File: src/rtl/sram_burst_master.sv
// sram_burst_master: accepts word-addressed read/write bursts of 1..16 beats
// and drives a single-port SRAM (combinational read, byte-enabled write).
// Write data and SRAM strobes are a zero-latency pass-through of the WD
// stream. Read data goes through one output register with back-pressure.
// Optional macro SRAM_MASTER_BOUND_ERR_EN adds an ERR output. With it, a
// burst that would run past the top of the address space is accepted,
// answered with an ERR+DONE pulse, and never touches the SRAM.

module sram_burst_master #(
    parameter  int unsigned DATAWIDTH = 32,
    parameter  int unsigned ADDRWIDTH = 16,
    localparam int unsigned LEN_W     = 4,
    localparam int unsigned BE_W      = DATAWIDTH / 8
) (
    input  logic                 CLK,
    input  logic                 RSTn,
    input  logic                 REQ_VALID,
    output logic                 REQ_READY,
    input  logic                 REQ_WRITE,
    input  logic [ADDRWIDTH-1:0] REQ_ADDR,
    input  logic [LEN_W-1:0]     REQ_LEN,
    input  logic [BE_W-1:0]      REQ_BE,
    input  logic                 WD_VALID,
    output logic                 WD_READY,
    input  logic [DATAWIDTH-1:0] WD_DATA,
    output logic                 RD_VALID,
    input  logic                 RD_READY,
    output logic [DATAWIDTH-1:0] RD_DATA,
    output logic                 RD_LAST,
    output logic                 DONE,
    output logic [ADDRWIDTH-1:0] ADDRESS,
    output logic                 CS,
    output logic [BE_W-1:0]      WE,
    output logic [DATAWIDTH-1:0] WDATA,
    input  logic [DATAWIDTH-1:0] RDATA
`ifdef SRAM_MASTER_BOUND_ERR_EN
    ,
    output logic                 ERR
`endif
);

    typedef enum logic [1:0] {IDLE, WRITE, READ, DRAIN} state_e;

    state_e                 state_q, state_d;
    logic [ADDRWIDTH-1:0]   addr_q, addr_d;
    logic [LEN_W-1:0]       cnt_q, cnt_d;
    logic [BE_W-1:0]        be_q, be_d;
    logic                   rd_valid_q, rd_valid_d;
    logic [DATAWIDTH-1:0]   rd_data_q, rd_data_d;
    logic                   rd_last_q, rd_last_d;
    logic                   done_q, done_d;
    logic                   err_q, err_d;

`ifdef SRAM_MASTER_BOUND_ERR_EN
    localparam logic [ADDRWIDTH:0] ADDR_SPAN = (ADDRWIDTH+1)'(1) << ADDRWIDTH;
    logic [ADDRWIDTH:0] req_end;
    logic               bound_err;

    // One past the last word the request would touch, checked against the space size
    assign req_end   = {1'b0, REQ_ADDR} + (ADDRWIDTH+1)'(REQ_LEN) + (ADDRWIDTH+1)'(1);
    assign bound_err = req_end > ADDR_SPAN;
    assign ERR       = err_q;
`endif

    assign RD_VALID = rd_valid_q;
    assign RD_DATA  = rd_data_q;
    assign RD_LAST  = rd_last_q;
    assign DONE     = done_q;

    // State and datapath registers
    always_ff @(posedge CLK or negedge RSTn) begin
        if (!RSTn) begin
            state_q    <= IDLE;
            addr_q     <= '0;
            cnt_q      <= '0;
            be_q       <= '0;
            rd_valid_q <= 1'b0;
            rd_data_q  <= '0;
            rd_last_q  <= 1'b0;
            done_q     <= 1'b0;
            err_q      <= 1'b0;
        end else begin
            state_q    <= state_d;
            addr_q     <= addr_d;
            cnt_q      <= cnt_d;
            be_q       <= be_d;
            rd_valid_q <= rd_valid_d;
            rd_data_q  <= rd_data_d;
            rd_last_q  <= rd_last_d;
            done_q     <= done_d;
            err_q      <= err_d;
        end
    end

    // Next-state logic and SRAM/handshake outputs
    always_comb begin
        state_d    = state_q;
        addr_d     = addr_q;
        cnt_d      = cnt_q;
        be_d       = be_q;
        rd_valid_d = rd_valid_q;
        rd_data_d  = rd_data_q;
        rd_last_d  = rd_last_q;
        done_d     = 1'b0;
        err_d      = 1'b0;
        REQ_READY  = 1'b0;
        WD_READY   = 1'b0;
        CS         = 1'b0;
        WE         = '0;
        WDATA      = '0;
        ADDRESS    = '0;

        case (state_q)
            IDLE: begin
                REQ_READY = 1'b1;
                if (REQ_VALID) begin
                    addr_d = REQ_ADDR;
                    cnt_d  = REQ_LEN;
                    be_d   = REQ_BE;
`ifdef SRAM_MASTER_BOUND_ERR_EN
                    if (bound_err) begin
                        err_d  = 1'b1;
                        done_d = 1'b1;
                    end else
`endif
                    begin
                        state_d = REQ_WRITE ? WRITE : READ;
                    end
                end
            end

            WRITE: begin
                WD_READY = 1'b1;
                ADDRESS  = addr_q;
                if (WD_VALID) begin
                    // An all-zero byte mask consumes the beat without selecting the SRAM
                    if (be_q != '0) begin
                        CS    = 1'b1;
                        WE    = be_q;
                        WDATA = WD_DATA;
                    end
                    addr_d = addr_q + ADDRWIDTH'(1);
                    cnt_d  = cnt_q - LEN_W'(1);
                    if (cnt_q == '0) begin
                        state_d = IDLE;
                        done_d  = 1'b1;
                    end
                end
            end

            READ: begin
                ADDRESS = addr_q;
                // Issue only when the output register is free or being drained this cycle
                if (!rd_valid_q || RD_READY) begin
                    CS         = 1'b1;
                    rd_data_d  = RDATA;
                    rd_valid_d = 1'b1;
                    rd_last_d  = (cnt_q == '0);
                    addr_d     = addr_q + ADDRWIDTH'(1);
                    cnt_d      = cnt_q - LEN_W'(1);
                    if (cnt_q == '0) begin
                        state_d = DRAIN;
                    end
                end
            end

            DRAIN: begin
                if (RD_READY) begin
                    rd_valid_d = 1'b0;
                    rd_last_d  = 1'b0;
                    state_d    = IDLE;
                    done_d     = 1'b1;
                end
            end

            default: state_d = IDLE;
        endcase
    end

endmodule

File: config.mk
export PLATFORM = asap7
export DESIGN_NAME = sram_burst_master
export DESIGN_NICKNAME = d
export VERILOG_FILES = /design/src/rtl/sram_burst_master.sv
export SDC_FILE = /design/constraint.sdc
export NUM_CORES = 1
export LEC_CHECK = 0
export BUFFER_PORTS_ARGS = -buffer_cell BUFx4_ASAP7_75t_R
export CORE_MARGIN = 1
export CORE_UTILIZATION = 49
export CORNER = BC
export DETAILED_ROUTE_END_ITERATION = 16
export GPL_TIMING_DRIVEN = 0
export MAX_ROUTING_LAYER = M5
export PLACE_DENSITY = 0.87
export SLEW_MARGIN = 20
export SYNTH_ARGS = -nofsm -noshare
export SYNTH_HDL_FRONTEND = slang
export SYNTH_SLANG_ARGS = --single-unit
File: constraint.sdc
# times in ps, capacitances in fF
create_clock -name CLK -period 260 [get_ports CLK]
set_clock_uncertainty 10 [all_clocks]
set_input_delay 13 -clock CLK [delete_from_list [all_inputs] [get_ports CLK]]
set_output_delay 13 -clock CLK [all_outputs]
set_load 3 [all_outputs]
==> flow_summary.yaml, run 1 <==
sta:
  slew_headroom_pct: 34.00
  hold_viol: 0
  fin_ws_ps: 7.063
  clock.fmax_mhz: 3954
  setup_tns_ps: 0
  rsz0062_at_grt: "false"
  drv_slew: 0
  setup_viol: 0
  fin_hold_ws_ps: 1.423
  period_share_pct: 97.28
  post-route-min-period_ps: 252.9
  worst_slew_pin_slew_ps: 211.2
critical_path:
  crit_fanout: 18
  worstSetupPathType: "reg2out"
  start_kind: "flop"
  crit_start: "state_q[1]"
  required_ps: 237
  cp.arrival_ps: 230
  setup.worst_path.end_class: "output port"
  regToRegSetupSlack_ps: 24
  ff2ff_path_depth: 6
  r2r-start: "state_q[1]"
floorplan:
  coreArea_sq_um: 102.0
  dieArea_sq_um: 150.3
  initial_core_util_pct: 50.59
  rows: 37
  die_height_microns: 12.26
  pin_count: 184
  die_w_microns: 12.26
synthesis:
  synth_comb_area_leader: "simple AND/OR/NAND/NOR gates"
  synth_area_leader_cell: "DFFASRHQNx1"
  synthAdderAreaFrac_pct: 0
  synth_top_area_share_pct: 44.83
  synth_xor_area_share_pct: 0.6218
  synthSimpleGateAreaFrac_pct: 24.25
  synth_compound_area_share_pct: 21.91
  synth.distinct_cells: 35
  syn_inst: 382
  ys_warn_count: 1
  synth.area.top_cells: "DFFASRHQNx1, AND2x2, AO21x1"
  syn_area_per_cell_sq_um: 0.1350
  ys_ff_latch: 61
  synthesis.area_sq_um: 51.58
  ys_seq_area_share_pct: 44.83
placed_design:
  place.gp.congestion: 0.5709
  io_buffers: 183
  pre_cts_slack_ps: 27.27
  hpwl_mm: 1.102
pwr:
  p_leak_nw: 48.87
  p_clk_share_pct: 7.8
  p_per_area_mw_per_mm2: 35340
  p_int_mw: 1.743
  switching_share_pct: 42.81
  comb_power_share_pct: 68.2
  switchingPower_mw: 1.305
  worst_ir_drop_vdd_v: 0.01303
  seq_power_share_pct: 24.0
cts:
  cts_tree: "done"
  h-tree-depth: 3
  cts.sinks: 61
  cts_made_buffers: 9
  path_clk_slew_ps: 26
  clk_latency_ps: 46
  clockBufferDepth: 2
  root_buffer: "BUFx2"
cells_and_area:
  area_growth_pct: 67.18
  drive_gt1_share_pct: 60.10
  final_nets: 861
  diodes: 0
route:
  drc: 0
  vias: 5228
  routed_wl_mm: 1.594
  firstDrtPassIters: 4
  wl_per_cell_microns: 1.884
  drtIter0Drc: 92
  viasPerCell: 6.180
  antenna_left: 0
run:
  maxCapViolCount: 0
grt:
  grt_pass1_vias: 5164
  grt_max_degree: 62
  grt_pass1_wl_mm: 2.523
  track_usage_pct: 16.92
  overflow: 0
hold_path:
  hold_path_class: "in2reg"
  hold_depth: 5
  hp-start: "REQ_WRITE"
status:
  outcome: "complete, no violations"
## power by group through the flow
stage / sequential, mW / clock, mW / combinational [mW]
after CTS: 0.727 / 0.240 / 2.06
after floorplan: 0.722 / 0 / 1.39
after global placement: 0.733 / 0 / 1.94
final: 0.731 / 0.239 / 2.08
after global routing: 0.741 / 0.251 / 2.15
after detailed placement: 0.738 / 0 / 1.97
## layout by cell type (no fill, tap or decap), types with 3 or more instances in the layout
cell type and count:
AND2x2 71, AND3x1 7, AO21x1 53, AOI21x1 4, AOI22x1 10, BUFx2 151
BUFx3 10, BUFx4 183, BUFx6f 3, DFFASRHQNx1 61, INVx1 45, INVx4 4
NOR2x1 25, OA21x2 17, OAI21x1 15, OR2x2 9, OR3x1 12, OR4x1 3
TIEHIx1 61
## synthesized netlist by cell type
master,instances
OAI22x1,2
XOR2x2,1
INVx1,45
OA21x2,17
NOR3x1,1
BUFx2,17
NOR2x1,26
OR2x2,9
XNOR2x2,1
AO21x1,53
NAND2x1,2
OA211x2,1
DFFASRHQNx1,61
OR4x1,3
OR3x4,2
OR3x2,1
AND2x2,71
AO22x1,2
AOI21x1,4
BUFx3,4
OR3x1,12
BUFx6f,3
BUFx4f,1
AO32x1,2
OR2x4,1
OR5x1,2
BUFx8,1
AOI22x1,10
AND4x1,1
TIEHIx1,1
OR4x2,1
OA22x2,1
AOI221x1,1
OAI21x1,15
AND3x1,7
## metrics by stage
step | utilization, % | cell area (sq um) | instances | power (mW)
6_report | 84.58 | 86.24 | 846 | 3.048
5_1_grt | 84.58 | 86.24 | 846 | 3.142
4_1_cts | 84.47 | 86.12 | 845 | 3.028
3_5_place_dp | 73.60 | 75.04 | 699 | 2.703
3_3_place_gp | 73.60 | 75.04 | 699 | 2.678
2_1_floorplan | - | 54.21 | 442 | 2.112
## routing by layer
layer  vias to the layer above  global-route usage [%]  routed length [microns]
M1                        1955                       -                        -
M2                        2694                   27.55                      497
M3                         445                   27.17                      794
M4                         134                   3.154                      173
M5                           0                   5.473                      128
M6                           0                       -                        0
M7                           -                       -                        0
## worst paths after layout
check / end
max in group asynchronous: be_q[3]
min reg2reg: addr_q[15]
max reg2reg: addr_q[11]
min: state_q[0]
min in group asynchronous: RD_DATA[4]
max: ADDRESS[10]
## cells by family (layout without fill, tap and decap cells)
family | count (synthesis) | in the layout
compound gates | 108 | 108
xor+xnor | 2 | 2
buf+inv | 71 | 401
flops | 61 | 61
other cells | 1 | 61
simple gates | 139 | 139
## area by class of cell
class | instances | area (sq um)
Buffer | 24 | 2.231
Tap cell | 74 | 2.158
Clock buffer | 10 | 0.8894
Clock inverter | 6 | 0.5540
Fill cell | 411 | 15.72
Sequential cell | 61 | 23.12
Tie cell | 61 | 2.668
Multi-Input combinational cell | 249 | 24.25
Timing Repair Buffer | 316 | 28.40
Inverter | 45 | 1.968
## critical path, cell delays in order, from the launching register on
cell,delay [ps]
DFFASRHQNx1,53
BUFx2,30
XOR2x2,53
AND2x2,24
BUFx4,19
## timing repair
item | CTS | global route
gates resized for setup | 3 | 3
hold buffers | 130 | 1
setup endpoints to repair | 43 | 34
pin swaps | 2 | 0
setup buffers | 2 | 0
endpoints found under the hold margin | 121 | 1
## flip-flops by register name, summed over array words and instances, names as in the netlist
name,flops
DONE,1
RD_DATA,32
RD_LAST,1
RD_VALID,1
addr_q,16
be_q,4
cnt_q,4
state_q,2
(Power assumes the default switching activity.)
==> inputs of run 2 (changes only) <==
--- a/config.mk
+++ b/config.mk
@@ -11,5 +11,4 @@
 export CORNER = BC
 export DETAILED_ROUTE_END_ITERATION = 16
-export GPL_TIMING_DRIVEN = 0
 export MAX_ROUTING_LAYER = M5
 export PLACE_DENSITY = 0.87
--- a/constraint.sdc
+++ b/constraint.sdc
@@ -4,3 +4,3 @@
 set_input_delay 13 -clock CLK [delete_from_list [all_inputs] [get_ports CLK]]
 set_output_delay 13 -clock CLK [all_outputs]
-set_load 3 [all_outputs]
+set_load 5 [all_outputs]
==> flow_summary.yaml, run 2 (synthesized netlist as in run 1, its figures left out) <==
critical_path:
  cp_cell_sequence: "BUFx3 > OA211x2 > BUFx4f > OR2x2 > BUFx4"
  required_ps: 237
  setup.worst_path.end_class: "output port"
  critPathBufInv: 3
  crit_fanout: 34
  cp_top_family: "buffers and inverters"
  start_kind: "flop"
  regToRegSetupSlack_ps: 23
  worstSetupPathType: "reg2out"
  cp_slowest_stage_delay_ps: 46
  slowest_stage: "DFFASRHQNx1"
  cp.arrival_ps: 228
route:
  antenna_left: 0
  drc: 0
  drtIter0Drc: 168
  viasPerCell: 6.135
  firstDrtPassIters: 4
  routed_wl_mm: 1.561
  wl_per_cell_microns: 1.885
  vias: 5080
sta:
  setup_viol: 0
  rsz0062_at_grt: "false"
  clock.fmax_mhz: 3987
  drv_slew: 0
  period_share_pct: 96.46
  fin_hold_ws_ps: 0.4515
  post-route-min-period_ps: 250.8
  slew_headroom_pct: 35.80
  worst_slew_pin_slew_ps: 205.4
  hold_viol: 0
  setup_tns_ps: 0
run:
  maxCapViolCount: 0
status:
  outcome: "complete, no violations"
cts:
  root_buffer: "BUFx2"
  cts_tree: "done"
  cts_made_buffers: 9
  path_clk_slew_ps: 25
  clk_latency_ps: 45
  cts.sinks: 61
  clockBufferDepth: 2
  h-tree-depth: 3
grt:
  overflow: 0
  grt_pass1_wl_mm: 2.454
  track_usage_pct: 16.43
  grt_max_degree: 62
  grt_pass1_vias: 4971
cells_and_area:
  area_growth_pct: 65.18
  drive_gt1_share_pct: 58.89
  final_common_cell: "BUFx4"
  largest_reg_flops: 32
  most-common-layout-cells: "BUFx4, BUFx2, AND2x2"
  diodes: 0
  final_nets: 844
  fin_util_pct: 83.57
  final_cells: 828
hold_path:
  hold_path_class: "in2reg"
floorplan:
  initial_core_util_pct: 50.59
  die_height_microns: 12.26
  dieArea_sq_um: 150.3
  pin_count: 184
  coreArea_sq_um: 102.0
  rows: 37
  die_w_microns: 12.26
pwr:
  p_per_area_mw_per_mm2: 37670
  worst_ir_drop_vdd_v: 0.01269
  total_power_mw: 3.210
  p_leak_nw: 48.00
placed_design:
  place.gp.congestion: 0.5809
  io_buffers: 183
  hpwl_mm: 1.042
  placed_cells: 686
[run 2: worst register-to-register path, delay by kind of cell (launching register included)]
kind	cells	stage delay [ps]
flip-flops	1	57
AND/OR/NAND/NOR	3	126
AO/OA/AOI/OAI	2	28
[run 2: area by class of cell]
type                            instances  area (sq um)
Timing Repair Buffer                  322         29.29
Clock buffer                           13         1.473
Sequential cell                        61         23.12
Clock inverter                          2        0.1604
Fill cell                             421         16.75
Multi-Input combinational cell        250         24.36
Inverter                               45         1.968
Tie cell                               61         2.668
Tap cell                               74         2.158
[run 2: path summary, 6_finish.rpt]
| check | startpoint | end | cells past startpoint |
|---|---|---|---|
| max in group asynchronous | RSTn | addr_q[3] | 3 |
| hold / removal | WD_VALID | DONE | 4 |
| setup / recovery | state_q[0] | CS | 5 |
| min in group asynchronous | RSTn | RD_DATA[4] | 3 |
| setup reg to reg | addr_q[4] | addr_q[15] | 5 |
| hold reg to reg | addr_q[15] | addr_q[15] | 1 |
[run 2: per-stage QoR]
stage               setup slack (ps)  instance area (sq um)
floorplan                      44.22                  54.21
global placement               33.24                  74.10
detailed placement             30.84                  74.10
CTS                           0.5458                  84.64
global route                   1.237                  85.21
finish                         9.195                  85.21
[run 2: report_power, final]
| group | leakage (nW) | internal, mW | total (mW) | switching (mW) |
|---|---|---|---|---|
| Clock | 1.27 | 0.136 | 0.266 | 0.130 |
| Combinational | 39.6 | 1.04 | 2.20 | 1.16 |
| Sequential | 7.09 | 0.605 | 0.745 | 0.140 |
| Total | 48.0 | 1.78 | 3.21 | 1.43 |
[run 2: repair_timing]
item,CTS,global route
endpoints found under the setup margin,27,8
setup buffers,0,2
gates resized for setup,1,1
endpoints found under the hold margin,121,5
pin swaps,1,1
cloned,1,0
hold buffers,119,5
[run 2: routing by layer]
metal | routed length [microns] | vias up | track usage, %
M6 | 0 | 0 | -
M5 | 122 | 0 | 4.865
M3 | 774 | 411 | 26.17
M4 | 171 | 138 | 4.117
M7 | 0 | - | -
M1 | - | 1919 | -
M2 | 494 | 2612 | 26.40
==> inputs of run 3 (changes only) <==
Settings changed: ABC_AREA set to 1, CORE_UTILIZATION 49 to 50.
==> flow_summary.yaml, run 3 <==
grt:
  grt_pass1_wl_mm: 2.911
  overflow: 0
  track_usage_pct: 18.02
  grt_pass1_vias: 5653
  grt_max_degree: 62
cts:
  clk_latency_ps: 47
  root_buffer: "BUFx4"
  cts_tree: "done"
  clockBufferDepth: 2
  path_clk_slew_ps: 17
  h-tree-depth: 3
  cts.sinks: 61
  cts_made_buffers: 9
sta:
  post-route-min-period_ps: 251.0
  setup_tns_ps: 0
  hold_viol: 0
  drv_slew: 0
  rsz0062_at_grt: "false"
  worst_slew_pin_slew_ps: 222.7
  clock.fmax_mhz: 3985
  fin_ws_ps: 9.049
  slew_headroom_pct: 30.40
  period_share_pct: 96.52
  setup_viol: 0
route:
  viasPerCell: 6.112
  wl_m4_microns: 226
  vias: 5806
  wl_per_cell_microns: 1.981
  drc: 0
  drtIter0Drc: 77
  firstDrtPassIters: 4
  routed_wl_mm: 1.882
  m3_length_microns: 948
  antenna_left: 0
  drt-m2-wl_microns: 628
critical_path:
  cp_slowest_stage_delay_ps: 51
  cp_top_family: "simple AND/OR/NAND/NOR gates"
  cp.arrival_ps: 228
  cpMostUsedCell: "INVx3"
  critPathBufInv: 3
  start_kind: "flop"
  slowest_stage: "DFFASRHQNx1"
  crit_fanout: 17
  regToRegSetupSlack_ps: 19
  required_ps: 237
  setup.worst_path.end_class: "output port"
  cp_cell_sequence: "INVx3 > NAND2x1 > NOR2x1 > INVx3 > NOR2x2 > AND2x2 > BUFx4"
  worstSetupPathType: "reg2out"
synthesis:
  ys_seq_area_share_pct: 39.43
  syn_area_per_cell_sq_um: 0.1269
  synth_ff_type: "DFFASRHQNx1"
  synth_area_leader_cell: "DFFASRHQNx1"
  synth.area.top_cells: "DFFASRHQNx1, NOR2x1, AND2x2"
  synthArstFlopShare_pct: 100.0
  synth_top_area_share_pct: 39.43
  synth.distinct_cells: 30
  synth_common_cells: "NOR2x1, INVx1, DFFASRHQNx1"
  yosysMostFrequentCell: "NOR2x1"
  syn_inst: 462
  ys_ff_latch: 61
  synthesis.area_sq_um: 58.64
  ys_warn_count: 1
floorplan:
  dieArea_sq_um: 164.6
  initial_core_util_pct: 51.56
  die_w_microns: 12.83
  die_height_microns: 12.83
  coreArea_sq_um: 113.7
  rows: 39
  pin_count: 184
pwr:
  total_power_mw: 3.715
  p_leak_nw: 52.28
  p_per_area_mw_per_mm2: 39090
  worst_ir_drop_vdd_v: 0.01830
placed_design:
  hpwl_mm: 1.142
  pre_cts_slack_ps: 16.89
  placed_cells: 771
  io_buffers: 183
  place.gp.congestion: 0.5837
cells_and_area:
  largest_reg_flops: 32
  final_common_cell: "BUFx4"
  final_cells: 950
  drive_gt1_share_pct: 52.06
  most-common-layout-cells: "BUFx4, BUFx2, NOR2x1"
  fin_util_pct: 83.58
  diodes: 0
  final_nets: 961
  area_growth_pct: 62.08
status:
  outcome: "complete, no violations"
run:
  maxCapViolCount: 0
hold_path:
  hold_path_class: "in2reg"
[run 3: cells by family (layout without fill, tap and decap cells)]
kind of cell    Yosys count  after routing  share of synthesized area (%)
xor+xnor                  4              4                          1.094
other cells               1             61                        0.07459
flops                    61             61                          39.43
buf+inv                  93            442                          9.373
simple gates            206            207                          32.87
compound gates           97             97                          17.16
[run 3: stage by stage]
stage	area, sq um	hold WS (ps)
finish	95.05	2.534
global route	95.05	1.944
CTS	94.46	0.7016
detailed placement	81.24	23.58
global placement	81.24	23.46
floorplan	61.27	-13.90
[run 3: worst paths after layout]
check	cells past startpoint	start	end
min reg2reg	2	RD_LAST	RD_LAST
min in group asynchronous	3	RSTn	RD_DATA[29]
max reg2reg	10	state_q[0]	addr_q[5]
max in group asynchronous	3	RSTn	RD_DATA[11]
max	7	state_q[0]	WDATA[23]
min	5	REQ_VALID	addr_q[0]
[run 3: timing repair]
item / 4_1_cts / 5_1_grt
cloned: 0 / 1
pin swaps: 0 / 2
setup endpoints to repair: 42 / 38
hold buffers: 152 / 1
gates resized for setup: 0 / 2
setup buffers: 5 / 4
hold endpoints to repair: 122 / 1
[run 3: report_power, final]
group	internal (mW)	leakage, nW	total, mW	switching (mW)
registers	0.625	7.08	0.820	0.195
logic	1.20	43.9	2.61	1.41
clock network	0.124	1.34	0.281	0.157
[run 3: worst min-delay path: stages]
cell	delay, ps
BUFx4	16
NOR2x2	8
NOR2x2	13
AO21x1	16
OAI21x1	6
[run 3: final cells by class]
class                      instances  area (sq um)
fill                             454         18.68
multi-input combinational        308         30.25
timing repair buffer             356         31.81
tap                               78         2.274
sequential                        61         23.12
inverter                          70         3.208
clock inverter                     6        0.5540
tie                               61         2.668
clock buffer                      10         1.152
[run 3: metal layers]
layer | up-vias | global-route usage (%) | share of wire [%]
M2 | 3036 | 30.45 | 33
M1 | 2161 | - | -
M5 | 0 | 4.164 | 4.2
M4 | 105 | 3.668 | 12
M6 | 0 | - | 0
M7 | - | - | 0
M3 | 504 | 29.05 | 50
